File: config.mk
export PLATFORM = ihp-sg13g2
export DESIGN_NAME = adder4_seq_ctrl
export DESIGN_NICKNAME = d
export VERILOG_FILES = /design/src/rtl/adder4_seq_ctrl.sv
export SDC_FILE = /design/constraint.sdc
export NUM_CORES = 1
export LEC_CHECK = 0
export BUFFER_PORTS_ARGS = -buffer_cell sg13g2_buf_4
export CORE_MARGIN = 20
export CORE_UTILIZATION = 34
export CTS_CLUSTER_DIAMETER = 150
export DETAILED_ROUTE_END_ITERATION = 6
export MAX_ROUTING_LAYER = Metal4
export PLACE_DENSITY = 0.53
export SETUP_SLACK_MARGIN = 0.02
export SLEW_MARGIN = 5
export SYNTH_ARGS = -nofsm -noshare
export SYNTH_HDL_FRONTEND = slang
export SYNTH_SLANG_ARGS = --single-unit
File: constraint.sdc
create_clock -name clk -period 1.3 [get_ports clk]
set_input_delay 0.195 -clock clk [delete_from_list [all_inputs] [get_ports clk]]
set_output_delay 0.195 -clock clk [all_outputs]
set_load 0.1 [all_outputs]
File: src/rtl/adder4_seq_ctrl.sv
// Multi-cycle W-bit adder: one 4-bit adder slice is reused for each nibble, low nibble first,
// with a carry register between nibbles. start/busy/done handshake; sum and c_out hold between runs.
module adder4_seq_ctrl #(
  parameter int WORDS = 4
) (
  input  logic                 clk,
  input  logic                 rst_n,
  input  logic                 start,
  input  logic [4*WORDS-1:0]   a,
  input  logic [4*WORDS-1:0]   b,
  input  logic                 c_in,
  output logic                 busy,
  output logic                 done,
  output logic [4*WORDS-1:0]   sum,
  output logic                 c_out,
  output logic [1:0]           dbg_state
);

  // Handshake: start is sampled only in IDLE; a request there is accepted on that
  // same edge. busy is high for the WORDS cycles of RUN. done pulses for one cycle in DONE.
  // start seen in RUN or DONE is dropped, not queued.

  localparam int W  = 4 * WORDS;
  localparam int CW = (WORDS > 1) ? $clog2(WORDS) : 1;
  localparam logic [CW-1:0] LAST = CW'(WORDS - 1);

  typedef enum logic [1:0] {
    IDLE = 2'd0,
    RUN  = 2'd1,
    DONE = 2'd2
  } state_t;

  state_t        state_q, state_d;
  logic [W-1:0]  a_q, a_d;
  logic [W-1:0]  b_q, b_d;
  logic [W-1:0]  s_q, s_d;
  logic [W-1:0]  sum_q, sum_d;
  logic          carry_q, carry_d;
  logic          c_out_q, c_out_d;
  logic [CW-1:0] cnt_q, cnt_d;

  logic [4:0]    slice;
  logic [W-1:0]  s_shift;

  always_comb begin
    // The 4-bit adder slice works on the low nibble of the operand shift registers.
    slice   = {1'b0, a_q[3:0]} + {1'b0, b_q[3:0]} + {4'b0, carry_q};
    // The new nibble enters at the top, so after WORDS shifts the sum lines up with bit 0.
    s_shift = (s_q >> 4) | (W'(slice[3:0]) << (W - 4));

    state_d = state_q;
    a_d     = a_q;
    b_d     = b_q;
    s_d     = s_q;
    sum_d   = sum_q;
    carry_d = carry_q;
    c_out_d = c_out_q;
    cnt_d   = cnt_q;

    case (state_q)
      IDLE: begin
        if (start) begin
          a_d     = a;
          b_d     = b;
          carry_d = c_in;
          cnt_d   = '0;
          s_d     = '0;
          state_d = RUN;
        end
      end
      RUN: begin
        a_d     = a_q >> 4;
        b_d     = b_q >> 4;
        s_d     = s_shift;
        carry_d = slice[4];
        cnt_d   = cnt_q + CW'(1);
        if (cnt_q == LAST) begin
          sum_d   = s_shift;
          c_out_d = slice[4];
          state_d = DONE;
        end
      end
      DONE:    state_d = IDLE;
      default: state_d = IDLE;
    endcase
  end

  always_ff @(posedge clk or negedge rst_n) begin
    if (!rst_n) begin
      state_q <= IDLE;
      a_q     <= '0;
      b_q     <= '0;
      s_q     <= '0;
      sum_q   <= '0;
      carry_q <= 1'b0;
      c_out_q <= 1'b0;
      cnt_q   <= '0;
    end else begin
      state_q <= state_d;
      a_q     <= a_d;
      b_q     <= b_d;
      s_q     <= s_d;
      sum_q   <= sum_d;
      carry_q <= carry_d;
      c_out_q <= c_out_d;
      cnt_q   <= cnt_d;
    end
  end

  assign busy      = (state_q == RUN);
  assign done      = (state_q == DONE);
  assign sum       = sum_q;
  assign c_out     = c_out_q;
  assign dbg_state = state_q;

endmodule

File: ihp-sg13g2_excerpts/config.mk
# From ihp-sg13g2/config.mk (excerpt)
# The design's config.mk overrides what is set with ?=.
export DONT_USE_CELLS += \
sg13g2_lgcp_1 \
sg13g2_sighold \
sg13g2_slgcp_1 \
sg13g2_dfrbp_2
export CORE_MARGIN ?= 17.5
export PLACE_DENSITY ?= 0.65
export MIN_ROUTING_LAYER    ?= Metal2
export MAX_ROUTING_LAYER    ?= Metal5
File: ihp-sg13g2_excerpts/tech.lef
# From ihp-sg13g2/lef/sg13g2_tech.lef (excerpt)
LAYER Metal2
  TYPE ROUTING ;
  DIRECTION VERTICAL ;
  PITCH 0.48 ;
  WIDTH 0.20 ;
END Metal2
LAYER Metal3
  TYPE ROUTING ;
  DIRECTION HORIZONTAL ;
  PITCH 0.42 ;
  WIDTH 0.20 ;
END Metal3
LAYER Metal4
  TYPE ROUTING ;
  DIRECTION VERTICAL ;
  PITCH 0.48 ;
  WIDTH 0.20 ;
END Metal4
LAYER Metal5
  TYPE ROUTING ;
  DIRECTION HORIZONTAL ;
  PITCH 0.42 ;
  WIDTH 0.20 ;
END Metal5
# From ihp-sg13g2/lef/sg13g2_stdcell.lef (excerpt)
SITE CoreSite
  CLASS CORE ;
  SIZE 0.48 BY 3.78 ;
END CoreSite
File: ihp-sg13g2_excerpts/setRC.tcl
# From ihp-sg13g2/setRC.tcl (excerpt)
# Resistance in kohm and capacitance in pF, per um of wire. Final timing uses extracted values instead.
set_layer_rc -layer Metal2 -resistance 2.53519E-03 -capacitance 1.69121E-04
set_layer_rc -layer Metal3 -resistance 1.54329E-03 -capacitance 1.82832E-04
set_layer_rc -layer Metal4 -resistance 6.31424E-04 -capacitance 1.66454E-04
set_layer_rc -layer Metal5 -resistance 6.84051E-04 -capacitance 8.57431E-05
set_wire_rc -signal -resistance 2.07259E-03 -capacitance 1.73072E-04
set_wire_rc -clock -resistance 2.48603E-03 -capacitance 1.44812E-04
File: ihp-sg13g2_excerpts/cells.lib
/* Excerpt of the cell library that the flow read, with its values unchanged. Cells: for some kinds
   of gate, the type with the most instances after synthesis (run 1). It also covers part of the
   worst setup path after layout (run 1). Some of that path's arcs have their delay table, in full.
   The other tables are samples, cut to their first index points. Everything else is left out. */
/* ihp-sg13g2/lib/sg13g2_stdcell_typ_1p20V_25C.lib */
library (sg13g2_stdcell_typ_1p20V_25C) {
  delay_model : table_lookup;
  capacitive_load_unit (1,pf);
  leakage_power_unit : "1pW";
  time_unit : "1ns";
  voltage_unit : "1V";
  nom_temperature : 25;
  nom_voltage : 1.2;
  operating_conditions (sg13g2_stdcell_typ_1p20V_25C) {
    process : 1;
    temperature : 25;
    voltage : 1.2;
  }
  power_lut_template (POWER_7x7ds1) {
    variable_1 : input_transition_time;
    variable_2 : total_output_net_capacitance;
  }
  lu_table_template (TIMING_DELAY_7x7ds1) {
    variable_1 : input_net_transition;
    variable_2 : total_output_net_capacitance;
  }
  power_lut_template (passive_POWER_7x1ds1) {
    variable_1 : input_transition_time;
  }
  cell (sg13g2_a21oi_1) {
    area : 9.072;
    cell_leakage_power : 114.477;
    pin (Y) {
      direction : "output";
      function : "!((A1*A2)+B1)";
      max_capacitance : 0.3;
    }
    pin (A1) {
      direction : "input";
      capacitance : 0.00301392;
      rise_capacitance : 0.00298592;
      fall_capacitance : 0.00304192;
    }
    pin (A2) {
      direction : "input";
      capacitance : 0.00304949;
      rise_capacitance : 0.00309582;
      fall_capacitance : 0.00300316;
    }
    pin (B1) {
      direction : "input";
      capacitance : 0.00287829;
      rise_capacitance : 0.0029488;
      fall_capacitance : 0.00280779;
    }
  }
  cell (sg13g2_buf_4) {
    area : 14.5152;
    pin (X) {
      direction : "output";
      function : "A";
      max_capacitance : 1.2;
      timing () {
        related_pin : "A";
        timing_sense : positive_unate;
        timing_type : combinational;
        cell_rise (TIMING_DELAY_7x7ds1) {
          index_1 ("0.0186, 0.0966, 0.174, 0.3294, 0.6408, 1.263, 2.5074");
          index_2 ("0.001, 0.0936, 0.156, 0.2592, 0.432, 0.72, 1.2");
          values ( \
            "0.0708627, 0.146472, 0.190494, 0.262318, 0.382614, 0.582578, 0.915767", \
            "0.112562, 0.189354, 0.233147, 0.305124, 0.425221, 0.625319, 0.958699", \
            "0.142069, 0.221334, 0.264958, 0.336668, 0.456993, 0.657009, 0.989728", \
            "0.186016, 0.270647, 0.313167, 0.384914, 0.504516, 0.704125, 1.03711", \
            "0.250398, 0.343617, 0.387176, 0.458528, 0.576566, 0.774763, 1.10751", \
            "0.343592, 0.452729, 0.497676, 0.567669, 0.685707, 0.882699, 1.21466", \
            "0.476174, 0.609273, 0.659483, 0.731131, 0.84833, 1.04444, 1.3752" \
          );
        }
      }
    }
    pin (A) {
      direction : "input";
      capacitance : 0.00370215;
      rise_capacitance : 0.0038592;
      fall_capacitance : 0.00354511;
    }
  }
  cell (sg13g2_dfrbpq_1) {
    area : 48.9888;
    cell_leakage_power : 510.516;
    pin (Q) {
      direction : "output";
      function : "IQ";
      max_capacitance : 0.3;
    }
    pin (CLK) {
      direction : "input";
      capacitance : 0.00276968;
      rise_capacitance : 0.00296935;
      fall_capacitance : 0.00253673;
      internal_power () {
        rise_power (passive_POWER_7x1ds1) {
          index_1 ("0.0186, 0.0966, 0.174");
          values ( \
            "0.0110468, 0.0106605, 0.0106869" \
          );
        }
      }
    }
    pin (D) {
      direction : "input";
      capacitance : 0.00141962;
      rise_capacitance : 0.00140953;
      fall_capacitance : 0.00142972;
    }
    pin (RESET_B) {
      direction : "input";
      capacitance : 0.00508666;
      rise_capacitance : 0.00509659;
      fall_capacitance : 0.00507838;
    }
    ff (IQ,IQN) {
      clear : "RESET_B'";
      clocked_on : "CLK";
      next_state : "D";
    }
  }
  cell (sg13g2_nand2_1) {
    area : 7.2576;
    cell_leakage_power : 81.2456;
    pin (Y) {
      direction : "output";
      function : "!(A*B)";
      max_capacitance : 0.3;
    }
    pin (A) {
      direction : "input";
      capacitance : 0.00288593;
      rise_capacitance : 0.00292764;
      fall_capacitance : 0.00284422;
    }
    pin (B) {
      direction : "input";
      capacitance : 0.00297812;
      rise_capacitance : 0.00309603;
      fall_capacitance : 0.0028602;
    }
  }
  cell (sg13g2_nor2b_2) {
    area : 12.7008;
    pin (Y) {
      direction : "output";
      function : "!(A+!B_N)";
      max_capacitance : 0.6;
      timing () {
        related_pin : "B_N";
        timing_sense : positive_unate;
        timing_type : combinational;
        cell_rise (TIMING_DELAY_7x7ds1) {
          index_1 ("0.0186, 0.0966, 0.174, 0.3294, 0.6408, 1.263, 2.5074");
          index_2 ("0.001, 0.0468, 0.078, 0.1296, 0.216, 0.36, 0.6");
          values ( \
            "0.0785573, 0.213982, 0.30378, 0.452294, 0.700361, 1.11411, 1.80351", \
            "0.116584, 0.252127, 0.34221, 0.490906, 0.739416, 1.15316, 1.84362", \
            "0.14183, 0.278166, 0.368214, 0.51686, 0.765546, 1.17908, 1.86885", \
            "0.178896, 0.316831, 0.406917, 0.555457, 0.803968, 1.21797, 1.90772", \
            "0.230183, 0.372619, 0.462722, 0.611102, 0.859727, 1.27363, 1.96328", \
            "0.299348, 0.451771, 0.541562, 0.690273, 0.938432, 1.35275, 2.04218", \
            "0.39223, 0.563752, 0.653312, 0.801278, 1.05065, 1.46385, 2.15312" \
          );
        }
      }
    }
    pin (A) {
      direction : "input";
      capacitance : 0.00567165;
      rise_capacitance : 0.00582798;
      fall_capacitance : 0.00551533;
    }
    pin (B_N) {
      direction : "input";
      capacitance : 0.00268047;
      rise_capacitance : 0.00272502;
      fall_capacitance : 0.00263592;
    }
  }
  cell (sg13g2_o21ai_1) {
    area : 9.072;
    cell_leakage_power : 126.64;
    pin (Y) {
      direction : "output";
      function : "!((A1+A2)*B1)";
      max_capacitance : 0.3;
      internal_power () {
        related_pin : "B1";
        rise_power (POWER_7x7ds1) {
          index_1 ("0.0186, 0.0966, 0.174");
          index_2 ("0.001, 0.0234");
          values ( \
            "0.00172614, 0.00224959", \
            "0.00156982, 0.00200902", \
            "0.00172095, 0.00186158" \
          );
        }
      }
    }
    pin (A1) {
      direction : "input";
      capacitance : 0.00337155;
      rise_capacitance : 0.00346418;
      fall_capacitance : 0.00327892;
    }
    pin (A2) {
      direction : "input";
      capacitance : 0.0033406;
      rise_capacitance : 0.00352754;
      fall_capacitance : 0.00315366;
    }
    pin (B1) {
      direction : "input";
      capacitance : 0.00320963;
      rise_capacitance : 0.00329962;
      fall_capacitance : 0.00311964;
    }
  }
}
# Use of the excerpt's cells after synthesis (run 1)
[synth_cells_by_type]
columns = ["lib_cell", "count", "area_um2"]
rows = [
  ["dfrbpq_1", 66, 3233.3],
  ["nand2_1", 42, 304.8],
  ["o21ai_1", 39, 353.8],
  ["a21oi_1", 27, 244.9],
  ["buf_4", 4, 58.1],
  ["other types (21)", 124, 1327.4],
  ["total", 302, 5522.3],
]

# Slew, load and delay along the final worst setup path (run 1)
# Loads are pin plus wire capacitance. Wire resistance can move a delay away from a plain table lookup.
[layout_launch]
path_type = "reg-to-output"
launch_clock_arrival_ns = 0.3299
[layout_path_arcs]
columns = ["lib_cell", "pins", "edge_in_out", "input_wire_delay_ns", "input_slew_ns", "output_load_pF", "arc_delay_ns", "out_arrival_ns"]
rows = [
  ["dfrbpq_2", "CLK to Q", "rise to rise", 0.0000, 0.0330, 0.0164, 0.1985, 0.5284],
  ["buf_1", "A to X", "rise to rise", 0.0001, 0.0461, 0.0282, 0.1406, 0.6690],
  ["nor2b_2", "B_N to Y", "rise to rise", 0.0005, 0.1210, 0.0044, 0.1347, 0.8042],
  ["buf_4", "A to X", "rise to rise", 0.0000, 0.0457, 0.1034, 0.1672, 0.9714],
]
[layout_path_end]
t_arrival_ns = 0.9731
required_ns = 1.1050
path_slack_ns = 0.1319

==> results.py, run 1 <==
metrics = {
    "critical_path": {
        "start_kind": "flop",
        "cp.required_ns": 1.11,
        "r2r_cells": 5,
        "cpMaxStageDelayCell": "dfrbpq_2",
        "crit_path_end_kind": "output pin",
        "crit_type": "reg -> out",
        "arrival_ns": 0.97,
        "path_max_fanout": 7,
        "path_cells": "buf_1 -> nor2b_2 -> buf_4",
        "cp_slowest_stage_delay_ns": 0.20,
    },
    "grt": {
        "first_global_vias": 2604,
        "antenna_found_initial": 0,
        "grt_max_degree": 17,
        "grt_usage_pct": 7.437,
        "grt_pass1_wl_um": 16650,
        "grt.overflow.total": 0,
    },
    "sta": {
        "setup-violations-final": 0,
        "fmax_mhz": 856.1,
        "post-route-period-util_pct": 89.85,
        "setup_ws_ns": 0.1319,
        "maxSlewViolCount": 0,
        "drv_fanout": 1,
        "hold_ws_ns": 0.07247,
        "worstMarginPinSlew_ns": 0.3153,
        "fin_crit_ns": 1.168,
        "final.setup.tns_ns": 0,
        "hold_violations": 0,
        "rsz0062_at_grt": "no",
        "fin_skew_ns": 0.005099,
        "slew_headroom_pct": 87.42,
    },
    "power_and_ir_drop": {
        "intPower_w": 0.006144,
        "p_leak_nw": 600.9,
        "p_per_area_nw_per_um2": 1314,
        "comb_power_share_pct": 35.6,
        "p_sw_share_pct": 32.86,
        "power.switching_w": 0.003008,
        "irDropWorstVdd_mv": 18.73,
        "p_total_w": 0.009152,
        "seqPwrFrac_pct": 47.2,
        "p_clk_share_pct": 17.2,
    },
    "logic_synthesis": {
        "syn_area_per_cell_um2": 18.29,
        "synth_cells": 302,
        "synth_warnings": 1,
        "synth_seq_cells": 66,
        "synth_ff_type": "dfrbpq_1",
        "synth_nets": 338,
        "synth_cell_types": 26,
        "yosysMostFrequentCell": "dfrbpq_1",
        "yosys-top-cells-count": "66 x dfrbpq_1, 42 x nand2_1, 39 x o21ai_1",
        "synth.area.top_cells": "dfrbpq_1 59%, o21ai_1 6.4%, nand2_1 5.5%",
        "seq_area_frac_synth_pct": 58.55,
        "synth_top_area_cell": "dfrbpq_1",
        "post-synth-top-area-fraction_pct": 58.55,
        "synth_area_um2": 5523,
    },
    "clock_tree": {
        "insertion_delay_ns": 0.33,
        "cts-root-buf": "buf_4",
        "path_clk_slew_ns": 0.03,
        "htreeDepth": 4,
        "postCtsSetupRepairBufs": 0,
        "ctsLongestPathBuffers": 2,
        "numCtsBuffers": 17,
        "cts_tree": "built",
        "cts_sinks": 66,
    },
    "floorplan": {
        "chipHeight_um": 167.5,
        "rows": 33,
        "dieArea_um2": 28040,
        "taps": 0,
        "start_util_pct": 34.81,
        "num_io_pins": 57,
        "core_area_um2": 15870,
        "dieWidth_um": 167.5,
    },
    "detailed_routing": {
        "avgViaCountPerCell": 5.788,
        "dr.pass1.iters": 4,
        "wl_um": 10480,
        "wl_metal2_um": 5149,
        "route.metal3.wl_um": 5179,
        "postRouteAntennaNets": 0,
        "wl_metal4_um": 154,
        "dr_total_vias": 2379,
        "drc_errors": 0,
        "first_iter_violations": 53,
        "wire_per_inst_um": 25.51,
    },
    "placement": {
        "pre_cts_ws_ns": 0.1639,
        "place_congestion": 0.6305,
        "port_buffers": 56,
        "dp_hpwl_um": 8209,
    },
    "final_layout": {
        "nets": 434,
        "fillers": 964,
        "utilization_pct": 43.91,
        "area_growth_pct": 26.15,
        "drive_gt1_share_pct": 21.90,
        "antenna_cells": 0,
    },
    "outcome": {
        "failed_checks": "max-fanout violations",
        "status": "finished, violations left",
    },
    "min_path": {
        "hp-class": "in -> reg",
        "whs_path_depth": 3,
    },
    "run": {
        "drv_cap": 0,
    },
}
==> per-stage QoR <==
step,cell area (µm²),cells
floorplan,5536,302
finish,6967,411
CTS,6956,411
global placement,6472,379
global route,6967,411
detailed placement,6472,379
==> path summary, 6_finish.rpt <==
| check | slack (ns) | from | end |
|---|---|---|---|
| setup / recovery | 0.13 | dbg_state[1]$_DFFE_PN0P_ | done |
| hold / removal | 0.07 | b[7] | b_q[7]$_DFFE_PN0P_ |
| setup reg to reg | 0.18 | carry_q$_DFFE_PN0P_ | carry_q$_DFFE_PN0P_ |
| hold reg to reg | 0.28 | a_q[7]$_DFFE_PN0P_ | a_q[7]$_DFFE_PN0P_ |
| max in group asynchronous | 0.79 | rst_n | b_q[0]$_DFFE_PN0P_ |
| min in group asynchronous | 0.08 | rst_n | a_q[0]$_DFFE_PN0P_ |
==> routing by layer <==
metal | track usage (%) | part of all wire [%] | vias up
Metal1 | - | - | 1289
Metal2 | 11.89 | 49 | 1075
Metal3 | 9.607 | 49 | 15
Metal4 | 0.1298 | 1.5 | 0
Metal5 | - | 0 | -
==> critical path: cells and delay by family, from the launching register on <==
kind	cells	cell delay, ns
buf+inv	2	0.31
simple gates	1	0.13
flops	1	0.20
==> logic make-up after synthesis <==
logic type	synth area share (%)
xor gates and xnor gates	1.840
DFF	58.55
and+or+nand+nor	13.50
buffers and inverters	5.651
AOI/OAI and AO/OA	15.53
muxes	4.928
==> cell usage in the layout (no fill, tap or decap), types with 3 or more instances in the layout <==
cell	instances
inv_1	28
buf_4	59
buf_8	19
o21ai_1	39
nor2_1	5
and2_1	26
a21oi_1	27
buf_1	30
a22oi_1	19
mux2_1	15
buf_2	6
dfrbpq_1	64
nand3_1	5
nand2_1	42
a21o_1	3
xnor2_1	6
==> final cells by class <==
class / instances / area [µm²] / share of cell area (%)
clock buffers: 18 / 399.2 / 5.729
clock inverters: 14 / 76.20 / 1.094
inverters: 16 / 90.72 / 1.302
multi-input cells: 201 / 1987 / 28.52
flip-flops and latches: 66 / 3237 / 46.46
repair buffers: 96 / 1178 / 16.90
==> flip-flops by register name, summed over array words and instances (netlist names) <==
signal	count
a_q	16
b_q	16
c_out	1
carry_q	1
cnt_q	2
dbg_state	2
s_q	12
sum	16
==> power by group through the flow <==
stage / registers (W) / logic [W] / clock network, W
global placement: 0.00435 / 0.00324 / 0
global route: 0.00440 / 0.00355 / 0.00170
detailed placement: 0.00436 / 0.00326 / 0
finish: 0.00432 / 0.00326 / 0.00157
floorplan: 0.00503 / 0.00170 / 0
CTS: 0.00434 / 0.00329 / 0.00160
==> timing repair <==
action / CTS / global route
resized for setup: 1 / 2
hold buffers: 0 / 0
setup endpoints to repair: 1 / 1
Power figures use the tool's default switching activity.
==> run 2, diff against run 1 <==
--- a/config.mk
+++ b/config.mk
@@ -6,12 +6,14 @@
 export NUM_CORES = 1
 export LEC_CHECK = 0
 export BUFFER_PORTS_ARGS = -buffer_cell sg13g2_buf_4
+export CELL_PAD_IN_SITES_DETAIL_PLACEMENT = 1
+export CELL_PAD_IN_SITES_GLOBAL_PLACEMENT = 2
 export CORE_MARGIN = 20
 export CORE_UTILIZATION = 34
 export CTS_CLUSTER_DIAMETER = 150
 export DETAILED_ROUTE_END_ITERATION = 6
 export MAX_ROUTING_LAYER = Metal4
-export PLACE_DENSITY = 0.53
+export PLACE_DENSITY = 0.73
 export SETUP_SLACK_MARGIN = 0.02
 export SLEW_MARGIN = 5
 export SYNTH_ARGS = -nofsm -noshare
==> run 2 against run 1 <==
The flow still finishes with violations (max-fanout violations). Largest cell class unchanged. Design area shrank 0.18%. Clock skew is essentially flat. Global-route usage up 0.42 points. Highest routed layer unchanged. Critical endpoint is now busy.
==> results.py, run 2 (synthesis results as in run 1) <==
metrics = {
    "critical_path": {
        "timing.rr.end": "b_q[3]$_DFFE_PN0P_",
        "path_cells": "nand2b_2 -> inv_2 -> buf_4 -> buf_8",
        "crit_path_end_kind": "output pin",
        "rrSetupSlack_ns": 0.15,
        "r2r-start": "dbg_state[1]$_DFFE_PN0P_",
        "cp_top_family": "buffers and inverters",
        "start_kind": "flop",
        "cp_slowest_stage_delay_ns": 0.20,
        "cpMaxStageDelayCell": "dfrbpq_2",
        "arrival_ns": 1.01,
        "path_max_fanout": 8,
        "cp.required_ns": 1.11,
        "crit_type": "reg -> out",
        "crit_buf_inv": 3,
        "r2r_cells": 7,
    },
    "detailed_routing": {
        "postRouteAntennaNets": 0,
        "avgViaCountPerCell": 5.880,
        "wire_per_inst_um": 26.99,
        "wl_um": 11070,
        "dr_total_vias": 2411,
        "first_iter_violations": 97,
        "drc_errors": 0,
        "wl_metal2_um": 6055,
        "wl_metal4_um": 28,
        "dr.pass1.iters": 4,
        "route.metal3.wl_um": 4982,
    },
    "power_and_ir_drop": {
        "p_sw_share_pct": 33.15,
        "p_leak_nw": 570.0,
        "p_clk_share_pct": 17.1,
        "comb_power_share_pct": 35.9,
        "irDropWorstVdd_mv": 15.17,
        "power.switching_w": 0.003041,
        "intPower_w": 0.006134,
        "p_per_area_nw_per_um2": 1319,
        "seqPwrFrac_pct": 47.0,
    },
    "clock_tree": {
        "cts_tree": "built",
        "cts_sinks": 66,
        "insertion_delay_ns": 0.33,
        "htreeDepth": 4,
        "numCtsBuffers": 17,
        "path_clk_slew_ns": 0.03,
        "cts-root-buf": "buf_4",
        "ctsLongestPathBuffers": 2,
    },
    "floorplan": {
        "num_io_pins": 57,
        "taps": 0,
        "dieWidth_um": 167.5,
        "dieArea_um2": 28040,
        "core_area_um2": 15870,
        "start_util_pct": 34.81,
        "rows": 33,
        "chipHeight_um": 167.5,
    },
    "outcome": {
        "failed_checks": "max-fanout violations",
        "status": "finished, violations left",
    },
    "final_layout": {
        "fillers": 1069,
        "area_growth_pct": 25.92,
        "nets": 434,
        "drive_gt1_share_pct": 22.44,
        "final_area_um2": 6955,
        "antenna_cells": 0,
        "layout_common_cells": "64 x dfrbpq_1, 60 x buf_4, 42 x nand2_1",
        "final_common_cell": "dfrbpq_1",
    },
    "sta": {
        "drv_fanout": 1,
        "setup-violations-final": 0,
        "fmax_mhz": 832.7,
        "slew_headroom_pct": 85.62,
        "fin_skew_ns": 0.004623,
        "final.setup.tns_ns": 0,
        "rsz0062_at_grt": "yes",
        "post-route-period-util_pct": 92.38,
        "maxSlewViolCount": 0,
        "fin_crit_ns": 1.201,
        "worstMarginPinSlew_ns": 0.3605,
        "hold_violations": 0,
    },
    "grt": {
        "grt_usage_pct": 7.858,
        "first_global_vias": 2691,
        "antenna_found_initial": 0,
        "grt_max_degree": 17,
        "grt.overflow.total": 0,
        "grt_pass1_wl_um": 17760,
    },
    "run": {
        "drv_cap": 0,
    },
    "placement": {
        "place_congestion": 0.6211,
        "dp_hpwl_um": 8727,
        "placed_area_um2": 6448,
        "port_buffers": 56,
    },
    "min_path": {
        "hp-class": "in -> async",
    },
}
## run 2: cell types whose count changed in the layout (fill, tap and decap cells not counted)
cell | before | now
buf_1 | 30 | 27
buf_4 | 59 | 60
buf_8 | 19 | 18
buf_2 | 6 | 8
## run 2: repair_timing
item,in CTS,in global routing
setup endpoints to repair,1,25
cloned,0,0
hold buffers,0,0
resized for setup,3,2
setup buffers,1,1
## run 2: worst max path at each step
stage,cells after the start,start,to,slack [ns]
global route,4,dbg_state[1]$_DFFE_PN0P_,busy,0.02
finish,4,dbg_state[1]$_DFFE_PN0P_,busy,0.1
floorplan,9,dbg_state[1]$_DFFE_PN0P_,s_q[7]$_DFFE_PN0P_,0.05
global placement,6,dbg_state[1]$_DFFE_PN0P_,b_q[9]$_DFFE_PN0P_,0.17
CTS,7,dbg_state[1]$_DFFE_PN0P_,b_q[9]$_DFFE_PN0P_,0.03
detailed placement,5,dbg_state[0]$_DFFE_PN0P_,sum[1]$_DFFE_PN0P_,0.05
## run 2: cell type report
cell class                 instances  area, µm²  share of cell area (%)
multi-input combinational        201       1987                   28.57
sequential                        66       3237                   46.54
clock buffer                      17      391.9                   5.635
clock inverter                    14      76.20                   1.096
timing repair buffer              96       1172                   16.85
inverter                          16      90.72                   1.304
## run 2: layer usage
metal | track usage (%) | vias to the layer above | share of wire (%)
Metal1 | - | 1294 | -
Metal2 | 14.07 | 1109 | 55
Metal3 | 9.113 | 8 | 45
Metal4 | 0 | 0 | 0.25
Metal5 | - | - | 0
## run 2: power groups by stage
stage / Combinational [W] / Clock, W / Sequential (W)
final: 0.00329 / 0.00157 / 0.00432
after global placement: 0.00321 / 0 / 0.00435
after global routing: 0.00361 / 0.00169 / 0.00441
after CTS: 0.00333 / 0.00160 / 0.00434
after floorplan: 0.00170 / 0 / 0.00503
after detailed placement: 0.00328 / 0 / 0.00436
## run 2: worst register-to-register path, delay by kind of cell, from the launching register on
family,cells,stage delay (ns)
buf+inv,3,0.42
simple gates,2,0.26
compound gates,2,0.14
flops,1,0.20
## run 2: through the flow
stage | util [%] | hold slack (ns) | setup WS [ns] | std cells | total power [W]
after floorplan | - | 0.2616 | 0.04970 | 302 | 0.006728
after global placement | 40.64 | 0.2718 | 0.1743 | 378 | 0.007556
after detailed placement | 40.64 | 0.2763 | 0.04753 | 378 | 0.007641
after CTS | 43.74 | 0.05652 | 0.02643 | 410 | 0.009265
after global routing | 43.83 | 0.03963 | 0.01810 | 410 | 0.009704
final | 43.83 | 0.06534 | 0.09902 | 410 | 0.009176
==> run 3, diff against run 2 <==
--- a/config.mk
+++ b/config.mk
@@ -13,7 +13,7 @@
 export CTS_CLUSTER_DIAMETER = 150
 export DETAILED_ROUTE_END_ITERATION = 6
 export MAX_ROUTING_LAYER = Metal4
-export PLACE_DENSITY = 0.73
+export PLACE_DENSITY_LB_ADDON = 0.1
 export SETUP_SLACK_MARGIN = 0.02
 export SLEW_MARGIN = 5
 export SYNTH_ARGS = -nofsm -noshare
==> run 3 against run 2 <==
The run still ends with max-fanout violations unresolved. Maximum frequency increased by 1.9%. Hold slack got worse by 0.017 ns. Power up 1.1%. Design area grew 0.81%. Clock skew is 0.00062 ns lower. First-iteration DRC count shrank 16%. Non-clock buffer count rose by 2. Utilization up 0.35 points. Register-to-register slack about the same. Flip-flop and latch count stayed put. Clock-buffer cell count did not move. Wire length increased by 4.0%.
==> results.py, run 3 (synthesis results as in run 1) <==
metrics = {
    "final_layout": {
        "final_common_cell": "dfrbpq_1",
        "antenna_cells": 0,
        "nets": 436,
        "layout_common_cells": "64 x dfrbpq_1, 60 x buf_4, 42 x nand2_1",
        "drive_gt1_share_pct": 22.57,
        "area_growth_pct": 26.94,
        "final_area_um2": 7011,
        "final_cell_count_no_fill": 412,
        "fillers": 1078,
    },
    "critical_path": {
        "rrSetupSlack_ns": 0.16,
        "crit_path_end_kind": "output pin",
        "cp-startpoint": "dbg_state[0]$_DFFE_PN0P_",
        "path_max_fanout": 8,
        "timing.rr.end": "carry_q$_DFFE_PN0P_",
        "arrival_ns": 0.98,
        "cp.required_ns": 1.11,
        "crit_type": "reg -> out",
        "r2r_cells": 5,
        "r2r-start": "carry_q$_DFFE_PN0P_",
        "start_kind": "flop",
    },
    "grt": {
        "antenna_found_initial": 0,
        "grt.overflow.total": 0,
        "grt_max_degree": 17,
        "grt_usage_pct": 8.108,
        "first_global_vias": 2630,
        "grt_pass1_wl_um": 17990,
    },
    "sta": {
        "fmax_mhz": 848.4,
        "final.setup.tns_ns": 0,
        "hold_ws_ns": 0.04841,
        "setup_ws_ns": 0.1213,
        "fin_skew_ns": 0.004006,
        "hold_violations": 0,
        "rsz0062_at_grt": "yes",
        "maxSlewViolCount": 0,
        "setup-violations-final": 0,
        "post-route-period-util_pct": 90.67,
        "drv_fanout": 1,
        "slew_headroom_pct": 90.76,
        "worstMarginPinSlew_ns": 0.2316,
        "fin_crit_ns": 1.179,
    },
    "power_and_ir_drop": {
        "irDropWorstVdd_mv": 17.54,
        "p_per_area_nw_per_um2": 1323,
        "p_leak_nw": 564.7,
    },
    "min_path": {
        "hp-class": "in -> async",
    },
    "detailed_routing": {
        "wire_per_inst_um": 27.93,
        "wl_um": 11510,
        "avgViaCountPerCell": 5.808,
        "dr.pass1.iters": 4,
        "drc_errors": 0,
        "first_iter_violations": 81,
        "postRouteAntennaNets": 0,
        "dr_total_vias": 2393,
    },
    "clock_tree": {
        "path_clk_slew_ns": 0.03,
        "htreeDepth": 4,
        "ctsLongestPathBuffers": 2,
        "insertion_delay_ns": 0.33,
        "numCtsBuffers": 17,
        "cts_sinks": 66,
        "cts_tree": "built",
        "cts-root-buf": "buf_4",
        "holdBufCountCts": 0,
    },
    "placement": {
        "dpl.cell_count": 381,
        "dp_hpwl_um": 8793,
        "placed_area_um2": 6510,
        "port_buffers": 56,
        "pre_cts_ws_ns": 0.1037,
        "place_congestion": 0.6255,
    },
    "floorplan": {
        "num_io_pins": 57,
        "taps": 0,
        "core_area_um2": 15870,
        "dieArea_um2": 28040,
        "chipHeight_um": 167.5,
        "start_util_pct": 34.81,
        "dieWidth_um": 167.5,
        "rows": 33,
    },
    "outcome": {
        "status": "finished, violations left",
        "failed_checks": "max-fanout violations",
    },
    "run": {
        "drv_cap": 0,
    },
}
## run 3: metal layers
metal,track usage (%),share of wire (%),routed length [µm]
Metal2,15.04,55,6338
Metal4,0,0.74,85
Metal3,9.002,44,5085
Metal5,-,0,0
## run 3: worst max path at each step
stage / to / slack [ns]
after CTS: busy / 0.03
after global routing: busy / 0.007
after detailed placement: a_q[0]$_DFFE_PN0P_ / 0.10
after floorplan: s_q[7]$_DFFE_PN0P_ / 0.05
final: busy / 0.12
after global placement: b_q[1]$_DFFE_PN0P_ / 0.18
## run 3: cell type report
cell class | instances | area [µm²] | area share, %
Clock buffer | 17 | 391.9 | 5.590
Multi-Input combinational cell | 201 | 1981 | 28.26
Inverter | 16 | 90.72 | 1.294
Clock inverter | 14 | 76.20 | 1.087
Sequential cell | 66 | 3237 | 46.17
Timing Repair Buffer | 98 | 1234 | 17.60
## run 3: critical path: stages (launching register included)
cell	delay [ns]
dfrbpq_2	0.23
nand2b_1	0.10
inv_2	0.10
buf_8	0.11
buf_8	0.11
## run 3: power by group
part	switching, W	total, W	internal [W]
sequential	0.000379	0.00432	0.00394
clock	0.000611	0.00157	0.000959
combinational	0.00209	0.00338	0.00129
total	0.00308	0.00927	0.00619
## run 3: what timing repair did
| action | CTS | global route |
|---|---|---|
| setup buffers | 0 | 1 |
| hold endpoints to repair | 0 | 0 |
| resized for setup | 2 | 2 |
| endpoints found under the setup margin | 1 | 16 |
| pin swaps | 0 | 0 |
## run 3: through the flow
stage / utilization, % / total power [W]
after global placement: 41.03 / 0.007672
after detailed placement: 41.03 / 0.007730
final: 44.19 / 0.009273
after floorplan: - / 0.006728
after global routing: 44.19 / 0.009804
after CTS: 44.03 / 0.009357
